File: src/rtl/vga_timing_multimode.sv
// Multi-mode VGA timing generator: 640x480, 800x600, 1280x720.
// Mode changes are deferred to the frame boundary; all outputs registered.
module vga_timing_multimode #(
    parameter int CORDW        = 12,
    parameter int DEFAULT_MODE = 0
) (
    input  logic             clk_pix,
    input  logic             rst_pix_n,
    input  logic             en,
    input  logic [1:0]       mode_sel,
    output logic [1:0]       active_mode,
    output logic [CORDW-1:0] sx,
    output logic [CORDW-1:0] sy,
    output logic             hsync,
    output logic             vsync,
    output logic             de,
    output logic             frame_start,
    output logic             line_start,
    output logic             VGA_BLANK_N,
    output logic             VGA_SYNC_N
);

    typedef struct packed {
        logic [CORDW-1:0] h_act;
        logic [CORDW-1:0] h_fp;
        logic [CORDW-1:0] h_sync;
        logic [CORDW-1:0] h_tot;
        logic [CORDW-1:0] v_act;
        logic [CORDW-1:0] v_fp;
        logic [CORDW-1:0] v_sync;
        logic [CORDW-1:0] v_tot;
        logic             h_pos;
        logic             v_pos;
    } timing_t;

    function automatic timing_t timing_of(input logic [1:0] m);
        timing_t t;
        unique case (m)
            2'd1: begin
                t.h_act  = CORDW'(800);
                t.h_fp   = CORDW'(40);
                t.h_sync = CORDW'(128);
                t.h_tot  = CORDW'(1056);
                t.v_act  = CORDW'(600);
                t.v_fp   = CORDW'(1);
                t.v_sync = CORDW'(4);
                t.v_tot  = CORDW'(628);
                t.h_pos  = 1'b1;
                t.v_pos  = 1'b1;
            end
            2'd2: begin
                t.h_act  = CORDW'(1280);
                t.h_fp   = CORDW'(110);
                t.h_sync = CORDW'(40);
                t.h_tot  = CORDW'(1650);
                t.v_act  = CORDW'(720);
                t.v_fp   = CORDW'(5);
                t.v_sync = CORDW'(5);
                t.v_tot  = CORDW'(750);
                t.h_pos  = 1'b1;
                t.v_pos  = 1'b1;
            end
            default: begin
                t.h_act  = CORDW'(640);
                t.h_fp   = CORDW'(16);
                t.h_sync = CORDW'(96);
                t.h_tot  = CORDW'(800);
                t.v_act  = CORDW'(480);
                t.v_fp   = CORDW'(10);
                t.v_sync = CORDW'(2);
                t.v_tot  = CORDW'(525);
                t.h_pos  = 1'b0;
                t.v_pos  = 1'b0;
            end
        endcase
        return t;
    endfunction

    // True while p lies inside the sync pulse window of an axis
    function automatic logic in_sync(
        input logic [CORDW-1:0] p,
        input logic [CORDW-1:0] act,
        input logic [CORDW-1:0] fp,
        input logic [CORDW-1:0] sw
    );
        logic [CORDW-1:0] start;
        start = act + fp;
        return (p >= start) && (p < start + sw);
    endfunction

    localparam logic [1:0] DEF_MODE = 2'(DEFAULT_MODE);
    localparam timing_t    DEF_T    = timing_of(DEF_MODE);

    logic [1:0]       mode_q, mode_d;
    logic [CORDW-1:0] sx_q, sx_d;
    logic [CORDW-1:0] sy_q, sy_d;
    logic             hs_q, hs_d;
    logic             vs_q, vs_d;
    logic             de_q, de_d;
    logic             fs_q, fs_d;
    logic             ls_q, ls_d;

    timing_t cur_t;
    timing_t nxt_t;

    // Next position/mode, then sync/blank decoded from that next position
    always_comb begin
        cur_t  = timing_of(mode_q);
        mode_d = mode_q;
        sx_d   = sx_q;
        sy_d   = sy_q;
        fs_d   = 1'b0;
        ls_d   = 1'b0;
        if (en) begin
            if (sx_q == cur_t.h_tot - CORDW'(1)) begin
                sx_d = '0;
                ls_d = 1'b1;
                if (sy_q == cur_t.v_tot - CORDW'(1)) begin
                    sy_d   = '0;
                    fs_d   = 1'b1;
                    mode_d = (mode_sel == 2'd3) ? 2'd0 : mode_sel;
                end else begin
                    sy_d = sy_q + CORDW'(1);
                end
            end else begin
                sx_d = sx_q + CORDW'(1);
            end
        end
        nxt_t = timing_of(mode_d);
        hs_d  = in_sync(sx_d, nxt_t.h_act, nxt_t.h_fp, nxt_t.h_sync)
              ? nxt_t.h_pos : ~nxt_t.h_pos;
        vs_d  = in_sync(sy_d, nxt_t.v_act, nxt_t.v_fp, nxt_t.v_sync)
              ? nxt_t.v_pos : ~nxt_t.v_pos;
        de_d  = (sx_d < nxt_t.h_act) && (sy_d < nxt_t.v_act);
    end

    // Timing state; reset parks at the last pixel so the first tick starts a frame
    always_ff @(posedge clk_pix or negedge rst_pix_n) begin
        if (!rst_pix_n) begin
            mode_q <= DEF_MODE;
            sx_q   <= DEF_T.h_tot - CORDW'(1);
            sy_q   <= DEF_T.v_tot - CORDW'(1);
            hs_q   <= ~DEF_T.h_pos;
            vs_q   <= ~DEF_T.v_pos;
            de_q   <= 1'b0;
            fs_q   <= 1'b0;
            ls_q   <= 1'b0;
        end else begin
            mode_q <= mode_d;
            sx_q   <= sx_d;
            sy_q   <= sy_d;
            hs_q   <= hs_d;
            vs_q   <= vs_d;
            de_q   <= de_d;
            fs_q   <= fs_d;
            ls_q   <= ls_d;
        end
    end

    assign active_mode = mode_q;
    assign sx          = sx_q;
    assign sy          = sy_q;
    assign hsync       = hs_q;
    assign vsync       = vs_q;
    assign de          = de_q;
    assign frame_start = fs_q;
    assign line_start  = ls_q;
    assign VGA_BLANK_N = de_q;
    assign VGA_SYNC_N  = 1'b0;

endmodule

File: config.mk
export PLATFORM = ihp-sg13g2
export DESIGN_NAME = vga_timing_multimode
export DESIGN_NICKNAME = d
export VERILOG_FILES = /design/src/rtl/vga_timing_multimode.sv
export SDC_FILE = /design/constraint.sdc
export NUM_CORES = 1
export LEC_CHECK = 0
export BUFFER_PORTS_ARGS = -buffer_cell sg13g2_buf_2
export CAP_MARGIN = 20
export CELL_PAD_IN_SITES_DETAIL_PLACEMENT = 1
export CELL_PAD_IN_SITES_GLOBAL_PLACEMENT = 2
export CORE_MARGIN = 17
export CORE_UTILIZATION = 38
export CTS_BUF_LIST = sg13g2_buf_8
export DETAILED_ROUTE_END_ITERATION = 10
export GPL_TIMING_DRIVEN = 0
export PLACE_DENSITY_LB_ADDON = 0.1
export SKIP_CTS_REPAIR_TIMING = 1
export SLEW_MARGIN = 20
export SYNTH_ARGS = -nofsm -noshare
export SYNTH_HDL_FRONTEND = slang
export SYNTH_SLANG_ARGS = --single-unit
File: constraint.sdc
create_clock -name clk_pix -period 2.8 [get_ports clk_pix]
set_clock_uncertainty 0.05 [all_clocks]
set_input_delay 0.42 -clock clk_pix [delete_from_list [all_inputs] [get_ports clk_pix]]
set_output_delay 0.42 -clock clk_pix [all_outputs]
set_load 0.03 [all_outputs]
File: ihp-sg13g2_excerpts/config.mk
# Some lines of ihp-sg13g2/config.mk
# A value set with ?= is a default, which the design's own settings replace.
export DONT_USE_CELLS += \
sg13g2_lgcp_1 \
sg13g2_sighold \
sg13g2_slgcp_1 \
sg13g2_dfrbp_2
export CORE_MARGIN ?= 17.5
export PLACE_DENSITY ?= 0.65
export MIN_ROUTING_LAYER    ?= Metal2
export MAX_ROUTING_LAYER    ?= Metal5
File: ihp-sg13g2_excerpts/tech.lef
# Some lines of ihp-sg13g2/lef/sg13g2_tech.lef
LAYER Metal2
  TYPE ROUTING ;
  DIRECTION VERTICAL ;
  PITCH 0.48 ;
  WIDTH 0.20 ;
END Metal2
LAYER Metal3
  TYPE ROUTING ;
  DIRECTION HORIZONTAL ;
  PITCH 0.42 ;
  WIDTH 0.20 ;
END Metal3
LAYER Metal4
  TYPE ROUTING ;
  DIRECTION VERTICAL ;
  PITCH 0.48 ;
  WIDTH 0.20 ;
END Metal4
LAYER Metal5
  TYPE ROUTING ;
  DIRECTION HORIZONTAL ;
  PITCH 0.42 ;
  WIDTH 0.20 ;
END Metal5
# Some lines of ihp-sg13g2/lef/sg13g2_stdcell.lef
SITE CoreSite
  CLASS CORE ;
  SIZE 0.48 BY 3.78 ;
END CoreSite
File: ihp-sg13g2_excerpts/setRC.tcl
# Some lines of ihp-sg13g2/setRC.tcl
# kohm/um and pF/um, for estimates until the routed wires are extracted.
set_layer_rc -layer Metal2 -resistance 2.53519E-03 -capacitance 1.69121E-04
set_layer_rc -layer Metal3 -resistance 1.54329E-03 -capacitance 1.82832E-04
set_layer_rc -layer Metal4 -resistance 6.31424E-04 -capacitance 1.66454E-04
set_layer_rc -layer Metal5 -resistance 6.84051E-04 -capacitance 8.57431E-05
set_wire_rc -signal -resistance 2.07259E-03 -capacitance 1.73072E-04
set_wire_rc -clock -resistance 2.48603E-03 -capacitance 1.44812E-04
File: ihp-sg13g2_excerpts/cells.lib
/* An excerpt, not the whole library; the values are those that the flow read. It holds, for a
   selection of cell families, the type with the most instances after synthesis (run 1). It also
   covers part of the worst setup path after layout (run 1). Delay tables are given for some arcs of
   that path, cut to the rows and columns near its slews and loads. Of an arc's conditions, only
   those that set its delay on the path are kept. Other cells, attributes and tables are omitted. */
/* ihp-sg13g2/lib/sg13g2_stdcell_typ_1p20V_25C.lib */
library (sg13g2_stdcell_typ_1p20V_25C) {
  delay_model : table_lookup;
  capacitive_load_unit (1,pf);
  leakage_power_unit : "1pW";
  time_unit : "1ns";
  voltage_unit : "1V";
  nom_temperature : 25;
  nom_voltage : 1.2;
  operating_conditions (sg13g2_stdcell_typ_1p20V_25C) {
    process : 1;
    temperature : 25;
    voltage : 1.2;
  }
  lu_table_template (TIMING_DELAY_7x7ds1) {
    variable_1 : input_net_transition;
    variable_2 : total_output_net_capacitance;
  }
  cell (sg13g2_a21o_1) {
    area : 12.7008;
    pin (X) {
      direction : "output";
      function : "((A1*A2)+B1)";
      timing () {
        related_pin : "A2";
        timing_sense : positive_unate;
        timing_type : combinational;
        when : "!B1";
        cell_rise (TIMING_DELAY_7x7ds1) {
          index_1 ("0.174, 0.3294");
          index_2 ("0.001, 0.0234");
          values ( \
            "0.142171, 0.214277", \
            "0.17877, 0.252846" \
          );
        }
      }
    }
    pin (A1) {
      direction : "input";
      capacitance : 0.00271758;
      rise_capacitance : 0.00270998;
      fall_capacitance : 0.00272519;
    }
    pin (A2) {
      direction : "input";
      capacitance : 0.00280734;
      rise_capacitance : 0.00285139;
      fall_capacitance : 0.00276328;
    }
    pin (B1) {
      direction : "input";
      capacitance : 0.00263163;
      rise_capacitance : 0.00269596;
      fall_capacitance : 0.00256731;
    }
  }
  cell (sg13g2_buf_8) {
    area : 23.5872;
    pin (X) {
      direction : "output";
      function : "A";
      timing () {
        related_pin : "A";
        timing_sense : positive_unate;
        timing_type : combinational;
        cell_fall (TIMING_DELAY_7x7ds1) {
          index_1 ("0.0186, 0.0966");
          index_2 ("0.001, 0.1872, 0.312");
          values ( \
            "0.0630408, 0.128584, 0.164302", \
            "0.100198, 0.166951, 0.202729" \
          );
        }
      }
    }
    pin (A) {
      direction : "input";
      capacitance : 0.00856578;
      rise_capacitance : 0.00870885;
      fall_capacitance : 0.00842272;
    }
  }
  cell (sg13g2_dfrbpq_1) {
    area : 48.9888;
    cell_leakage_power : 510.516;
    pin (Q) {
      direction : "output";
      function : "IQ";
      timing () {
        related_pin : "CLK";
        timing_sense : non_unate;
        timing_type : rising_edge;
        cell_fall (TIMING_DELAY_7x7ds1) {
          index_1 ("0.0186, 0.0966");
          index_2 ("0.001, 0.0234");
          values ( \
            "0.154285, 0.209118", \
            "0.191894, 0.246853" \
          );
        }
      }
    }
    pin (CLK) {
      direction : "input";
      capacitance : 0.00276968;
      rise_capacitance : 0.00296935;
      fall_capacitance : 0.00253673;
    }
    pin (D) {
      direction : "input";
      capacitance : 0.00141962;
      rise_capacitance : 0.00140953;
      fall_capacitance : 0.00142972;
    }
    pin (RESET_B) {
      direction : "input";
      capacitance : 0.00508666;
      rise_capacitance : 0.00509659;
      fall_capacitance : 0.00507838;
    }
    ff (IQ,IQN) {
      clear : "RESET_B'";
      clocked_on : "CLK";
      next_state : "D";
    }
  }
  cell (sg13g2_inv_1) {
    area : 5.4432;
    cell_leakage_power : 63.0032;
    pin (Y) {
      direction : "output";
      function : "!(A)";
    }
    pin (A) {
      direction : "input";
      capacitance : 0.00286745;
      rise_capacitance : 0.0029192;
      fall_capacitance : 0.00281571;
    }
  }
  cell (sg13g2_nand2b_1) {
    area : 9.072;
    pin (Y) {
      direction : "output";
      function : "!(!A_N*B)";
      timing () {
        related_pin : "A_N";
        timing_sense : positive_unate;
        timing_type : combinational;
        cell_fall (TIMING_DELAY_7x7ds1) {
          index_1 ("0.0186, 0.0966, 0.174");
          index_2 ("0.001, 0.0234");
          values ( \
            "0.0626503, 0.158686", \
            "0.0948581, 0.191487", \
            "0.11484, 0.211766" \
          );
        }
      }
    }
    pin (A_N) {
      direction : "input";
      capacitance : 0.00224218;
      rise_capacitance : 0.0022721;
      fall_capacitance : 0.00221226;
    }
    pin (B) {
      direction : "input";
      capacitance : 0.00302537;
      rise_capacitance : 0.00314371;
      fall_capacitance : 0.00290704;
    }
  }
  cell (sg13g2_nor2_1) {
    area : 7.2576;
    cell_leakage_power : 82.9235;
    pin (Y) {
      direction : "output";
      function : "!(A+B)";
      timing () {
        related_pin : "B";
        timing_sense : negative_unate;
        timing_type : combinational;
        cell_fall (TIMING_DELAY_7x7ds1) {
          index_1 ("0.0186, 0.0966");
          index_2 ("0.001, 0.0234");
          values ( \
            "0.0219387, 0.0737406", \
            "0.0431965, 0.119781" \
          );
        }
      }
    }
    pin (A) {
      direction : "input";
      capacitance : 0.00304068;
      rise_capacitance : 0.00301218;
      fall_capacitance : 0.00306918;
    }
    pin (B) {
      direction : "input";
      capacitance : 0.00291906;
      rise_capacitance : 0.00299277;
      fall_capacitance : 0.00284534;
    }
  }
  cell (sg13g2_o21ai_1) {
    area : 9.072;
    cell_leakage_power : 126.64;
    pin (Y) {
      direction : "output";
      function : "!((A1+A2)*B1)";
      timing () {
        related_pin : "A2";
        timing_sense : negative_unate;
        timing_type : combinational;
        cell_fall (TIMING_DELAY_7x7ds1) {
          index_1 ("0.0186, 0.0966");
          index_2 ("0.001, 0.0234");
          values ( \
            "0.0393224, 0.133673", \
            "0.0625656, 0.168741" \
          );
        }
      }
    }
    pin (A1) {
      direction : "input";
      capacitance : 0.00337155;
      rise_capacitance : 0.00346418;
      fall_capacitance : 0.00327892;
    }
    pin (A2) {
      direction : "input";
      capacitance : 0.0033406;
      rise_capacitance : 0.00352754;
      fall_capacitance : 0.00315366;
    }
    pin (B1) {
      direction : "input";
      capacitance : 0.00320963;
      rise_capacitance : 0.00329962;
      fall_capacitance : 0.00311964;
    }
  }
  cell (sg13g2_or3_1) {
    area : 12.7008;
    pin (X) {
      direction : "output";
      function : "(A+B+C)";
      timing () {
        related_pin : "B";
        timing_sense : positive_unate;
        timing_type : combinational;
        cell_fall (TIMING_DELAY_7x7ds1) {
          index_1 ("0.0186, 0.0966");
          index_2 ("0.001, 0.0234, 0.039");
          values ( \
            "0.128107, 0.203094, 0.240933", \
            "0.156272, 0.231527, 0.269774" \
          );
        }
      }
    }
    pin (A) {
      direction : "input";
      capacitance : 0.00259423;
      rise_capacitance : 0.00260481;
      fall_capacitance : 0.00258366;
    }
    pin (B) {
      direction : "input";
      capacitance : 0.00252763;
      rise_capacitance : 0.00256438;
      fall_capacitance : 0.00249088;
    }
    pin (C) {
      direction : "input";
      capacitance : 0.00240308;
      rise_capacitance : 0.00249939;
      fall_capacitance : 0.00230678;
    }
  }
}
# After elaboration in Yosys (flattened, before gate mapping)
# Index checks and enable logic that the tools add are counted.
# op_classes
addsub	8
magnitude_cmp	6
eq_ne	7
mux	18
n_bitwise	2
n_reduce_logical	3
# op_table
cell	n
$pmux W97 S2	1
$pmux W61 S2	1
$mux W12	5
$add A12 B12 Y12	4
$lt A12 B12 Y1	4
$add A12 B1 Y12 const B	2
$eq A12 B12 Y1	2
$ge A12 B12 Y1	2
$sub A12 B1 Y12 const B	2
$mux W2	4
$mux W1	7
$eq A2 B2 Y1 const B	3
$eq A2 B1 Y1 const B	2
$logic_and A1 B1 Y1	3
$not A1 Y1	2
# word_totals
register_bits	31
wordCells	52

# Depth between registers and ports, before layout
# Gate-level depths: netlist (run 1).
# logic_depth
depth_word	14
depth_mapped	14
depth_no_buf	12

# Worst setup path before layout (run 1)
# OpenSTA, ideal clock, no wires.
# synth_timing
path_type	input to register
startpoint	input port en
endpoint	register vs_q (netlist: vsync)
t_arrival_ns	1.962
setup_slack_ns	0.659
cell_stages	11
n_path_buf	1
cell_sequence	nand2b_1 or4_1 a21o_1 nor4_2 nand4_1 buf_4 and2_1 o21ai_1 nand3_1 nor4_2 xnor2_1
# synth_between
elab_chain_len	8
word_cells_on_any_way	12
# synth_lines
item	line_no	source
from (decl)	9	input logic en,
$mux W2	114	if (en) begin
$eq A2 B2 Y1 or $eq A2 B1 Y1 (tied branches)	38	unique case (m)
$pmux W97 S2	38	
$add A12 B12 Y12	87	start = act + fp;
$add A12 B12 Y12	88	return (p >= start) && (p < start + sw);
$lt A12 B12 Y1	88	
$logic_and A1 B1 Y1	88	
$mux W1 (*)	133	? nxt_t.v_pos : ~nxt_t.v_pos;
to (signal assigned)	144	vs_q <= ~DEF_T.v_pos;
to (signal assigned)	153	vs_q <= vs_d;
to (decl)	98	logic vs_q, vs_d;
# Mark *: on every way between the ends. The rest lies on a longest branch, timed or not.

# Worst setup path after layout (run 1)
# layout_timing
startpoint	register mode_q[0] (netlist: active_mode[0])
endpoint	register hs_q (netlist: hsync)
# layout_between
elab_chain_len	14
word_cells_on_any_way	22
# layout_lines
item	line_no	source
from (decl)	94	logic [1:0] mode_q, mode_d;
from (signal assigned)	149	mode_q <= mode_d;
$eq A2 B2 Y1 or $eq A2 B1 Y1 (tied branches)	38	
$pmux W61 S2	38	
$sub A12 B1 Y12	118	if (sy_q == cur_t.v_tot - CORDW'(1)) begin
$eq A12 B12 Y1	118	
$mux W2	118	
$mux W2	115	if (sx_q == cur_t.h_tot - CORDW'(1)) begin
$mux W2	114	
$eq A2 B2 Y1 or $eq A2 B1 Y1 (tied branches)	38	
$pmux W97 S2	38	
$add A12 B12 Y12	87	
$add A12 B12 Y12	88	
$lt A12 B12 Y1	88	
$logic_and A1 B1 Y1	88	
$mux W1 (*)	131	? nxt_t.h_pos : ~nxt_t.h_pos;
to (signal assigned)	143	hs_q <= ~DEF_T.h_pos;
to (signal assigned)	152	hs_q <= hs_d;
to (decl)	97	logic hs_q, hs_d;
# Marked as above.

# Cells and area after synthesis (run 1), for the excerpt's cell types
# synth_cells_by_type
cell	n	area_um2
dfrbpq_1	31	1518.7
nor2_1	28	203.2
o21ai_1	23	208.7
inv_1	23	125.2
a21o_1	10	127.0
nand2b_1	9	81.6
or3_1	3	38.1
buf_8	1	23.6
types not in the excerpt (25)	164	1815.9
total	292	4142.0

# Cell delays on the worst setup path of the routed design (run 1)
# With extracted wires. A load is pins plus wire; the timer also models wire resistance, so a delay can differ from the table's value at that load.
# layout_launch
path_type	register to register
launch_clk_at_ns	0.1728
# layout_path_arcs
cell	pins	edge_in_out	input_wire_delay_ns	in_slew_ns	fanout	load_pF	arc_delay_ns	out_arrival_ns
dfrbpq_1	CLK->Q	rise->fall	0.0000	0.0279	2	0.0143	0.1914	0.3642
buf_8	A->X	fall->fall	0.0001	0.0521	3	0.0256	0.0876	0.4518
buf_2	A->X	fall->fall	0.0003	0.0257	8	0.0434	0.1212	0.5733
nand2b_1	A_N->Y	fall->fall	0.0002	0.0786	1	0.0052	0.1054	0.6790
buf_4	A->X	fall->fall	0.0000	0.0509	2	0.0167	0.0888	0.7678
buf_2	A->X	fall->fall	0.0002	0.0281	8	0.0448	0.1240	0.8920
or3_1	B->X	fall->fall	0.0002	0.0808	3	0.0135	0.1925	1.0848
a21o_1	A1->X	fall->fall	0.0002	0.0655	2	0.0108	0.1379	1.2229
nor4_1	B->Y	fall->rise	0.0001	0.0494	1	0.0033	0.1487	1.3717
buf_2	A->X	rise->rise	0.0000	0.1272	3	0.0148	0.1247	1.4964
buf_2	A->X	rise->rise	0.0000	0.0442	8	0.0451	0.1355	1.6319
buf_2	A->X	rise->rise	0.0011	0.1006	3	0.0196	0.1236	1.7566
buf_4	A->X	rise->rise	0.0002	0.0521	8	0.0483	0.1273	1.8842
nor2_1	B->Y	rise->fall	0.0004	0.0634	2	0.0087	0.0568	1.9414
a22oi_1	B1->Y	fall->rise	0.0001	0.0487	1	0.0060	0.0986	2.0400
a21oi_1	B1->Y	rise->fall	0.0001	0.0910	1	0.0074	0.0638	2.1039
nor4_1	A->Y	fall->rise	0.0001	0.0648	2	0.0117	0.2579	2.3619
a21o_1	A2->X	rise->rise	0.0002	0.2466	1	0.0048	0.1715	2.5336
o21ai_1	A2->Y	rise->fall	0.0000	0.0412	1	0.0043	0.0603	2.5940
# layout_path_end
t_arrival_ns	2.5940
required_time_ns	2.7914
setup_slack_ns	0.1974

==> results of run 1 <==
## area by class of cell
cell class	count	area, um2
Multi-Input combinational cell	222	2346
Buffer	14	143.3
Inverter	24	132.5
Clock inverter	1	5.443
Timing Repair Buffer	57	511.7
Clock buffer	9	212.3
Sequential cell	31	1519
Fill cell	775	5704
Tie cell	1	7.258
## cells in the final DEF, fill, tap and decap left out
cell | netlist | final
sg13g2_or4_1 | 3 | 3
sg13g2_dfrbpq_1 | 31 | 31
sg13g2_nor3_1 | 6 | 6
sg13g2_nand3b_1 | 5 | 5
sg13g2_inv_1 | 23 | 24
sg13g2_nor2b_1 | 13 | 12
sg13g2_nor4_1 | 10 | 10
sg13g2_buf_4 | 3 | 4
sg13g2_and2_1 | 8 | 8
sg13g2_nor4_2 | 2 | 2
sg13g2_buf_8 | 1 | 11
sg13g2_nand3_1 | 9 | 9
sg13g2_inv_2 | 1 | 1
sg13g2_nor2b_2 | 1 | 2
sg13g2_a22oi_1 | 7 | 7
sg13g2_and4_1 | 1 | 1
sg13g2_tielo | 1 | 1
sg13g2_xor2_1 | 2 | 2
sg13g2_or2_1 | 8 | 8
sg13g2_o21ai_1 | 23 | 23
sg13g2_nand2b_1 | 9 | 9
sg13g2_nor2_1 | 28 | 28
sg13g2_a21oi_1 | 10 | 10
sg13g2_a21o_1 | 10 | 10
sg13g2_buf_1 | 9 | 22
sg13g2_buf_2 | 1 | 43
sg13g2_a221oi_1 | 4 | 4
sg13g2_nand2_1 | 17 | 17
sg13g2_or3_1 | 3 | 3
sg13g2_mux2_1 | 10 | 10
sg13g2_xnor2_1 | 20 | 20
sg13g2_and3_1 | 4 | 4
sg13g2_nand4_1 | 9 | 9
## through the flow
stage | TNS [ns] | hold WS [ns] | cell area (um2) | utilization [%]
floorplan | 0 | 0.2062 | 4142 | -
global placement | 0 | 0.2176 | 4469 | 42.23
detailed placement | -0.3290 | 0.2224 | 4600 | 43.47
CTS | -0.3737 | 0.2318 | 4817 | 45.52
global route | -0.004821 | 0.2489 | 4877 | 46.09
finish | 0 | 0.2272 | 4877 | 46.09
## power groups by stage
| stage | sequential (mW) | clock [mW] | combinational (mW) |
|---|---|---|---|
| 6_report | 0.728 | 0.377 | 0.434 |
| 5_1_grt | 0.734 | 0.405 | 0.483 |
| 4_1_cts | 0.728 | 0.386 | 0.437 |
| 3_5_place_dp | 0.731 | 0 | 0.435 |
| 3_3_place_gp | 0.732 | 0 | 0.425 |
| 2_1_floorplan | 0.750 | 0 | 0.276 |
## how the worst max path moves through the flow
stage,cells after the start,startpoint,slack (ns),end
global route,15,active_mode[1],-0.005,VGA_BLANK_N
floorplan,11,en,0.66,vsync
CTS,17,active_mode[1],-0.26,VGA_BLANK_N
detailed placement,17,active_mode[1],-0.24,VGA_BLANK_N
global placement,12,en,0.15,VGA_BLANK_N
finish,18,active_mode[0],0.20,hsync
## cells by family (layout without fill, tap and decap cells)
group / count (synthesis) / in the layout / share of synthesized area (%)
AOI/OAI and AO/OA: 54 / 54 / 13.53
xor gates and xnor gates: 22 / 22 / 7.710
DFF: 31 / 31 / 36.66
buffers and inverters: 38 / 105 / 6.615
other: 1 / 1 / 0.1752
and+or+nand+nor: 136 / 136 / 30.93
muxes: 10 / 10 / 4.380
## cell usage after synthesis, types with 2 or more instances
| cell | n | area [um2] |
|---|---|---|
| sg13g2_a221oi_1 | 4 | 58.06 |
| sg13g2_buf_1 | 9 | 65.32 |
| sg13g2_dfrbpq_1 | 31 | 1519 |
| sg13g2_nand2b_1 | 9 | 81.65 |
| sg13g2_or4_1 | 3 | 43.55 |
| sg13g2_mux2_1 | 10 | 181.4 |
| sg13g2_xor2_1 | 2 | 29.03 |
| sg13g2_buf_4 | 3 | 43.55 |
| sg13g2_a22oi_1 | 7 | 75.94 |
| sg13g2_nor2_1 | 28 | 203.2 |
| sg13g2_nand3_1 | 9 | 81.65 |
| sg13g2_or3_1 | 3 | 38.10 |
| sg13g2_and2_1 | 8 | 72.58 |
| sg13g2_o21ai_1 | 23 | 208.7 |
| sg13g2_nand2_1 | 17 | 123.4 |
| sg13g2_xnor2_1 | 20 | 290.3 |
| sg13g2_and3_1 | 4 | 50.80 |
| sg13g2_a21oi_1 | 10 | 90.72 |
| sg13g2_a21o_1 | 10 | 127.0 |
| sg13g2_nand4_1 | 9 | 97.98 |
| sg13g2_nor3_1 | 6 | 54.43 |
| sg13g2_nor4_2 | 2 | 43.55 |
| sg13g2_nor2b_1 | 13 | 117.9 |
| sg13g2_nand3b_1 | 5 | 63.50 |
| sg13g2_or2_1 | 8 | 72.58 |
| sg13g2_nor4_1 | 10 | 108.9 |
| sg13g2_inv_1 | 23 | 125.2 |
## state kept, by name, indices dropped and copies added (netlist names)
name,flops
sx,12
sy,12
active_mode,2
VGA_BLANK_N,1
frame_start,1
hsync,1
line_start,1
vsync,1
## per-layer routing
layer | share of wire (%) | vias to the layer above
Metal5 | 0 | -
Metal3 | 48 | 17
Metal4 | 0.90 | 0
Metal1 | - | 1164
Metal2 | 51 | 1071
==> implementation parameters, run 1 <==
Parameter                              Value

GRT
  Number of antenna violations at the first check in global routing    0
  Most utilized layer in the global route result    Metal2
  Metal4 Use GR    0.2674%
  Global route overflow    0
  Global-route wire length before repair    16,290 um
  Metal2 Usage GRT    17.99%
  Global-route total usage across every layer    7.698%
  Vias in the first global route    2,400
  Global-route Metal3 utilization    13.13%
  Maximum number of pins on one net before global-route repair    9

Synthesis
  Mean instance size in the synthesized netlist    14.19 um2
  Synthesized net count    297
  Post-synthesis sequential area ratio    36.66%
  Gate Count Post-Synth    292
  YS warnings    1
  Synth Cell Area    4142 um2
  Post-synthesis cell type count    33
  Flip-flop cell with the highest count after synthesis    sg13g2_dfrbpq_1
  Number of flip-flops and latches in the synthesized netlist    31

Floorplan
  Die outline width    138.4 um
  Placement Rows    27
  I/O pin count    38
  Effective utilization at floorplan    39.15%
  Number of tap instances    0
  Chip Height    138.4 um
  Placeable Area    10,580 um2
  Total die area    19,160 um2

Clock network
  Total clock sinks    31
  Max clock buf depth    2
  Clock tree from TritonCTS    done
  Root Buffer    sg13g2_buf_8
  CTS H-Tree Depth    3
  Reg clk slew, reported paths    0.03 ns
  Clock latency of the later-clocked register in the worst-skew pair    0.18 ns
  Number of CTS-inserted buffers    9

Pwr
  Pleak    346.9 nW
  Part of the total power dissipated in sequential elements    47.3%
  Sum of internal, switching and leakage power    1.539 mW
  Internal power    1.088 mW
  Switching share of power    29.33%
  Combinational share of power    28.2%
  Net load switching power    0.4514 mW
  Cell area power density    315.6 nW/um2
  Portion of total power attributed to the clock network    24.5%
  Worst-case vdd ir drop    0.003033 V

Setup path
  Critical path, cell by cell    buf_8 -> buf_2 -> nand2b_1 -> buf_4 -> buf_2 -> or3_1 -> a21o_1 -> nor4_1 -> buf_2 -> buf_2 -> buf_2 -> buf_4 -> nor2_1 -> a22oi_1 -> a21oi_1 -> nor4_1 -> a21o_1 -> o21ai_1
  R2r setup slk    0.20 ns
  Number of cell instances on the worst register-to-register path    18
  Slowest cell on crit path    sg13g2_nor4_1
  Critical path startpoint category    flop
  Reg-to-Reg Start    active_mode[0]
  Highest cell delay on the worst timing path    0.26 ns
  Setup crit end kind    flop
  Number of buffer and inverter stages on the critical path    8
  Data required time at the worst endpoint    2.79 ns
  Arrival time of data at the critical path endpoint    2.59 ns
  Cell family with most CP delay    buffers and inverters
  Cell with the most instances on the worst path    sg13g2_buf_2
  Worst Path Class, Setup    flop to flop
  Largest fanout on the critical path    8
  Endpoint of the lowest-slack register-to-register path    hsync

STA
  Fmax    384.2 MHz
  Pins over their fanout limit    0
  Max transition margin    76.80%
  Finish-stage setup viols    0
  Transition at the pin with the smallest max-transition slack    0.5816 ns
  RSZ-0062 raised after global routing    true
  Min Tclk post-route    2.603 ns
  Part of the cycle the worst path needs    92.95%
  Post-route setup slack    0.1974 ns
  Number of pins with negative max-slew slack in the final report    0
  Final Hold Fails    0

Routing
  Number of violations reported at the end of detailed-routing iteration 0    128
  Final Routed Wirelength    10,500 um
  Number of nets still failing antenna checks after routing    0
  Vias post-DR    2,252
  Metal4 layer wire length in the routed design    94 um
  Routed wl Metal3    5086 um
  Routed WL per cell    29.25 um
  DRC    0
  Vias/cell    6.273
  Drt first pass iters    4
  Post-route Metal2 wirelength    5319 um

Placed design
  Final weighted congestion of routability-driven global placement    0.4700
  Worst slack at placement    -0.2404 ns
  Instance count after placement with tap cells included    346
  PortBufs    36
  HPWL reported at the end of detailed placement    8051 um

Hold path
  Worst Hold Path Cells    1
  Startpoint of the most critical hold path    sx[0]
  Class of the most critical hold timing path    flop to flop
  Endpoint, Worst Hold    sx[0]

Run
  Count of maximum capacitance violations    0

Finish
  Count of inserted antenna diode cells    0
  Area growth syn-to-layout    17.74%
  Fraction of layout instances using a drive strength above 1    17.55%
  Post-route insts no fill    359
  Number of nets at the end of the flow    365

Outcome
  Status    finished clean
Power figures use the tool's default switching activity.
==> run 2, diff against run 1 <==
CORE_UTILIZATION = 37   (was 38)
CTS_BUF_LIST = unset   (was sg13g2_buf_8)
==> implementation parameters, run 2 (same netlist as run 1, synthesis figures left out) <==
Parameter                              Value

Routing
  Final Routed Wirelength    10,250 um
  Number of violations reported at the end of detailed-routing iteration 0    137
  Routed wl Metal3    4893 um
  Top layer used by detailed routing    Metal4
  DRC    0
  Routed WL per cell    28.71 um
  Number of nets still failing antenna checks after routing    0
  Post-route Metal2 wirelength    5265 um
  Vias/cell    6.308
  Vias post-DR    2,252
  Metal4 layer wire length in the routed design    91 um
  Drt first pass iters    4

Clock network
  Reg clk slew, reported paths    0.05 ns
  Total clock sinks    31
  Clock tree from TritonCTS    done
  Clock latency of the later-clocked register in the worst-skew pair    0.24 ns
  CTS H-Tree Depth    3
  Root Buffer    sg13g2_buf_4
  Number of CTS-inserted buffers    9
  Max clock buf depth    2

STA
  RSZ-0062 raised after global routing    false
  Finish-stage setup viols    0
  Fmax    387.0 MHz
  Number of pins with negative max-slew slack in the final report    0
  Max transition margin    76.98%
  Part of the cycle the worst path needs    92.29%
  Hold_ws    0.2337 ns
  Setup Total Neg Slack    0 ns
  Min Tclk post-route    2.584 ns
  Transition at the pin with the smallest max-transition slack    0.5771 ns
  Pins over their fanout limit    0
  Final Hold Fails    0

GRT
  Global-route wire length before repair    16,300 um
  Vias in the first global route    2,455
  Global-route total usage across every layer    7.540%
  Maximum number of pins on one net before global-route repair    9
  Number of antenna violations at the first check in global routing    0
  Global route overflow    0

Pwr
  Worst-case vdd ir drop    0.004635 V
  Pleak    359.6 nW
  Cell area power density    295.1 nW/um2
  Sum of internal, switching and leakage power    1.407 mW

Floorplan
  Chip Height    139.8 um
  I/O pin count    38
  Placement Rows    27
  Number of tap instances    0
  Placeable Area    10,730 um2
  Effective utilization at floorplan    38.61%
  Die outline width    139.8 um
  Total die area    19,550 um2

Setup path
  Arrival time of data at the critical path endpoint    2.65 ns
  Data required time at the worst endpoint    2.87 ns
  Worst Path Class, Setup    flop to flop
  Setup crit end kind    flop
  Critical path startpoint category    flop
  Timing endpoint of the critical path    hsync
  Endpoint of the lowest-slack register-to-register path    hsync
  Number of cell instances on the worst register-to-register path    18
  R2r setup slk    0.22 ns
  Reg-to-Reg Start    active_mode[0]
  Largest fanout on the critical path    8
  Critical path startpoint    active_mode[0]

Finish
  Commonest cells after routing, fill and taps aside    sg13g2_buf_2 (40), sg13g2_dfrbpq_1 (31), sg13g2_nor2_1 (28)
  Area growth syn-to-layout    15.07%
  Count of inserted antenna diode cells    0
  Commonest non-fill, non-tap cell in the layout    sg13g2_buf_2
  Final Cell Area    4766 um2
  Number of nets at the end of the flow    363
  Fraction of layout instances using a drive strength above 1    16.53%
  Number of fillers in the final layout    788

Run
  Count of maximum capacitance violations    0

Placed design
  PortBufs    36
  Area of placed instances    4607 um2
  Final weighted congestion of routability-driven global placement    0.4644
  HPWL reported at the end of detailed placement    8084 um

Hold path
  Class of the most critical hold timing path    flop to flop

Outcome
  Status    finished clean
[run 2: cell types whose count changed in the layout (fill, tap and decap cells not counted), sizes merged]
cell | before | now
buf | 80 | 78
[run 2: routing by layer]
metal / global-route usage (%) / vias up
Metal1: - / 1160
Metal2: 18.47 / 1068
Metal3: 12.38 / 24
Metal4: 0 / 0
Metal5: 0 / -
[run 2: metrics by stage]
stage	cells	utilization (%)	worst slack (ns)
3_3_place_gp	328	41.65	0.1919
3_5_place_dp	347	42.94	-0.03143
4_1_cts	357	44.21	-0.04457
2_1_floorplan	292	-	0.6595
5_1_grt	357	44.43	0.03931
6_report	357	44.43	0.2160
[run 2: how the worst min path moves through the flow]
stage / start / to / slack (ns) / cells past startpoint
detailed placement: sx[0] / sx[0] / 0.22 / 1
floorplan: sx[0] / sx[0] / 0.21 / 1
finish: sx[0] / sx[0] / 0.23 / 1
global route: sx[0] / sx[0] / 0.25 / 1
CTS: sx[0] / sx[0] / 0.24 / 1
global placement: sx[0] / sx[0] / 0.22 / 1
[run 2: layout make-up]
cell class                 instances  area (um2)  share of cell area (%)
buffer                            14       141.5                   2.969
clock buffer                       9       130.6                   2.741
clock inverter                     1       5.443                  0.1142
inverter                          24       132.5                   2.779
multi-input combinational        222        2353                   49.37
sequential                        31        1519                   31.86
tie                                1       7.258                  0.1523
timing repair buffer              55       477.2                   10.01
[run 2: where the power goes]
| group | switching, mW | internal (mW) |
|---|---|---|
| Clock | 0.118 | 0.118 |
| Sequential | 0.0412 | 0.685 |
| Combinational | 0.278 | 0.165 |
| Total | 0.437 | 0.969 |
[run 2: critical path: stages (launching register included)]
cell and delay, ns:
sg13g2_dfrbpq_1 0.19, sg13g2_buf_8 0.08, sg13g2_buf_2 0.12, sg13g2_nand2b_1 0.11
sg13g2_buf_4 0.08, sg13g2_buf_1 0.15, sg13g2_or3_1 0.20, sg13g2_a21o_1 0.14
sg13g2_nor4_1 0.16, sg13g2_buf_2 0.13, sg13g2_buf_2 0.13, sg13g2_buf_1 0.14
sg13g2_buf_4 0.15, sg13g2_nor2_1 0.06, sg13g2_a22oi_1 0.11, sg13g2_a21oi_1 0.06
sg13g2_nor4_2 0.18, sg13g2_a21o_1 0.15, sg13g2_o21ai_1 0.07
==> run 3, diff against run 2 <==
ABC_AREA = 1   (was unset)
CORE_UTILIZATION = 35   (was 37)
==> implementation parameters, run 3 <==
Parameter                              Value

Outcome
  Status    finished clean

Setup path
  Number of cell instances on the worst register-to-register path    19
  Highest cell delay on the worst timing path    0.31 ns
  Slowest cell on crit path    sg13g2_dfrbpq_1
  Endpoint of the lowest-slack register-to-register path    hsync
  Cell family with most CP delay    simple AND/OR/NAND/NOR gates
  Number of buffer and inverter stages on the critical path    1
  Critical path, cell by cell    nand2_2 -> nand2_2 -> nand2_2 -> nor2_2 -> nand2_1 -> nor2b_2 -> nand2_2 -> nand2_1 -> nand2_2 -> nand2_2 -> buf_1 -> nand2_2 -> xnor2_1 -> nand2_2 -> nor2_2 -> nand2_2 -> nor2_1 -> nand3_1 -> nand2_1
  Critical path startpoint category    flop
  Reg-to-Reg Start    active_mode[0]
  Arrival time of data at the critical path endpoint    2.56 ns
  Largest fanout on the critical path    8
  Data required time at the worst endpoint    2.86 ns
  Setup crit end kind    flop
  Cell with the most instances on the worst path    sg13g2_nand2_2
  R2r setup slk    0.29 ns
  Worst Path Class, Setup    flop to flop
  Critical path startpoint    active_mode[0]

Routing
  Number of nets still failing antenna checks after routing    0
  Vias post-DR    2,265
  Routed wl Metal3    4536 um
  Drt first pass iters    4
  Vias/cell    5.691
  Post-route Metal2 wirelength    5242 um
  Final Routed Wirelength    9876 um
  Routed WL per cell    24.81 um
  DRC    0
  Metal4 layer wire length in the routed design    97 um
  Number of violations reported at the end of detailed-routing iteration 0    95
  Top layer used by detailed routing    Metal4

Finish
  Count of inserted antenna diode cells    0
  Number of fillers in the final layout    884
  Commonest cells after routing, fill and taps aside    sg13g2_nand2_1 (80), sg13g2_nor2_1 (55), sg13g2_inv_1 (47)
  Number of nets at the end of the flow    404
  Utilization after layout    40.53%
  Area growth syn-to-layout    12.53%
  Commonest non-fill, non-tap cell in the layout    sg13g2_nand2_1
  Fraction of layout instances using a drive strength above 1    18.34%

STA
  Number of pins with negative max-slew slack in the final report    0
  Fmax    399.1 MHz
  Max transition margin    87.84%
  Final Hold Fails    0
  Pins over their fanout limit    0
  Post-route setup slack    0.2941 ns
  Part of the cycle the worst path needs    89.49%
  Finish-stage setup viols    0
  Min Tclk post-route    2.506 ns
  Setup Total Neg Slack    0 ns
  RSZ-0062 raised after global routing    false
  Transition at the pin with the smallest max-transition slack    0.3049 ns

Synthesis
  Gate Count Post-Synth    345
  Synthesized net count    350
  Post-synthesis cell type count    30
  Share of synthesized area spent on multiplexers    0%
  Synth top cells by count    sg13g2_nand2_1 (80), sg13g2_nor2_1 (55), sg13g2_inv_1 (46)
  Compound-cell area share of the yosys netlist    6.549%
  Synth Cell Area    4099 um2
  Flip-flop cell with the highest count after synthesis    sg13g2_dfrbpq_1
  Library cell with the largest summed area after synthesis    sg13g2_dfrbpq_1
  Area share of xor/xnor cells in the synthesized design    2.833%
  Synth area leaders    sg13g2_dfrbpq_1 (37%), sg13g2_nand2_1 (14%), sg13g2_nor2_1 (9.7%)
  Post-synthesis sequential area ratio    37.05%
  Combinational family with the most area after synthesis    simple AND/OR/NAND/NOR gates
  Number of flip-flops and latches in the synthesized netlist    31
  Share of the synthesized area in the top cell type    37.05%
  Mean instance size in the synthesized netlist    11.88 um2
  Library cell with the highest instance count after synthesis    sg13g2_nand2_1
  Share of synthesized cell area in and, or, nand and nor gates    46.04%
  YS warnings    1

Pwr
  Worst-case vdd ir drop    0.002150 V
  Pleak    400.8 nW
  Cell area power density    281.0 nW/um2

Floorplan
  I/O pin count    38
  Number of tap instances    0
  Placeable Area    11,380 um2
  Placement Rows    28
  Chip Height    142.2 um
  Effective utilization at floorplan    36.02%
  Die outline width    142.2 um
  Total die area    20,230 um2

GRT
  Global-route wire length before repair    15,580 um
  Maximum number of pins on one net before global-route repair    9
  Number of antenna violations at the first check in global routing    0
  Vias in the first global route    2,443
  Global route overflow    0
  Global-route total usage across every layer    6.980%

Clock network
  Root Buffer    sg13g2_buf_4
  Clock latency of the later-clocked register in the worst-skew pair    0.23 ns
  Reg clk slew, reported paths    0.04 ns
  Clock tree from TritonCTS    done
  Number of CTS-inserted buffers    9
  CTS H-Tree Depth    3
  Max clock buf depth    2
  Total clock sinks    31

Placed design
  Worst slack at placement    0.04166 ns
  HPWL reported at the end of detailed placement    7879 um
  Final weighted congestion of routability-driven global placement    0.4655
  PortBufs    36

Hold path
  Endpoint, Worst Hold    sx[0]
  Startpoint of the most critical hold path    sx[0]
  Worst Hold Path Cells    1
  Class of the most critical hold timing path    flop to flop

Run
  Count of maximum capacitance violations    0
[run 3: cell count changes in the layout (fill, tap and decap cells not counted), moves of 9 or more]
cell / delta
sg13g2_nand2_2: +13
sg13g2_o21ai_1: -12
sg13g2_nor2_2: +9
sg13g2_nand3_1: +24
sg13g2_buf_1: -15
sg13g2_mux2_1: -10
sg13g2_xnor2_1: -13
sg13g2_a21o_1: -9
sg13g2_nor2_1: +27
sg13g2_inv_1: +23
sg13g2_nand2_1: +63
[run 3: report_power, final]
group / switching (mW) / total, mW / internal [mW]
Combinational: 0.231 / 0.357 / 0.125
Sequential: 0.0453 / 0.707 / 0.662
Clock: 0.113 / 0.232 / 0.118
[run 3: how the worst max path moves through the flow]
| stage | endpoint | slack [ns] | depth (start not counted) |
|---|---|---|---|
| 2_1_floorplan | hsync | 0.78 | 16 |
| 3_3_place_gp | hsync | 0.10 | 19 |
| 3_5_place_dp | hsync | 0.04 | 19 |
| 4_1_cts | hsync | 0.21 | 18 |
| 5_1_grt | hsync | 0.002 | 19 |
| 6_report | hsync | 0.29 | 19 |
[run 3: final cells by class]
class                      count  area, um2  share of cell area [%]
multi-input combinational    262       2272                   49.25
sequential                    31       1519                   32.93
timing repair buffer          43      377.4                   8.183
inverter                      49      286.7                   6.216
clock buffer                   9      130.6                   2.832
buffer                         2      14.52                  0.3147
tie                            1      7.258                  0.1574
clock inverter                 1      5.443                  0.1180
[run 3: routing by layer]
metal | up-vias | track usage (%)
Metal2 | 1034 | 17.13
Metal3 | 11 | 11.41
Metal4 | 0 | 0
Metal5 | - | 0
Metal1 | 1220 | -
[run 3: kinds of logic after synthesis]
kind of cell | after synthesis
AO/OA/AOI/OAI | 28
XOR/XNOR | 8
buffers and inverters | 51
flip-flops | 31
other | 1
AND/OR/NAND/NOR | 226
[run 3: worst reg2reg max path, stage by stage, from the launching register on]
cell and delay [ns]:
sg13g2_dfrbpq_1 0.31, sg13g2_nand2_2 0.18, sg13g2_nand2_2 0.06, sg13g2_nand2_2 0.06, sg13g2_nor2_2 0.06, sg13g2_nand2_1 0.06
sg13g2_nor2b_2 0.19, sg13g2_nand2_2 0.19, sg13g2_nand2_1 0.08, sg13g2_nand2_2 0.15, sg13g2_nand2_2 0.08, sg13g2_buf_1 0.19
sg13g2_nand2_2 0.19, sg13g2_xnor2_1 0.13, sg13g2_nand2_2 0.08, sg13g2_nor2_2 0.07, sg13g2_nand2_2 0.05, sg13g2_nor2_1 0.07
sg13g2_nand3_1 0.08, sg13g2_nand2_1 0.06
[run 3: stage by stage]
| step | hold slack [ns] | instances | cell area [um2] | power (mW) |
|---|---|---|---|---|
| after floorplan | 0.2298 | 345 | 4099 | 0.9536 |
| after global placement | 0.2516 | 381 | 4425 | 1.065 |
| after detailed placement | 0.2583 | 387 | 4469 | 1.072 |
| after CTS | 0.2718 | 397 | 4605 | 1.309 |
| after global routing | 0.2911 | 398 | 4612 | 1.376 |
| final | 0.2679 | 398 | 4612 | 1.296 |
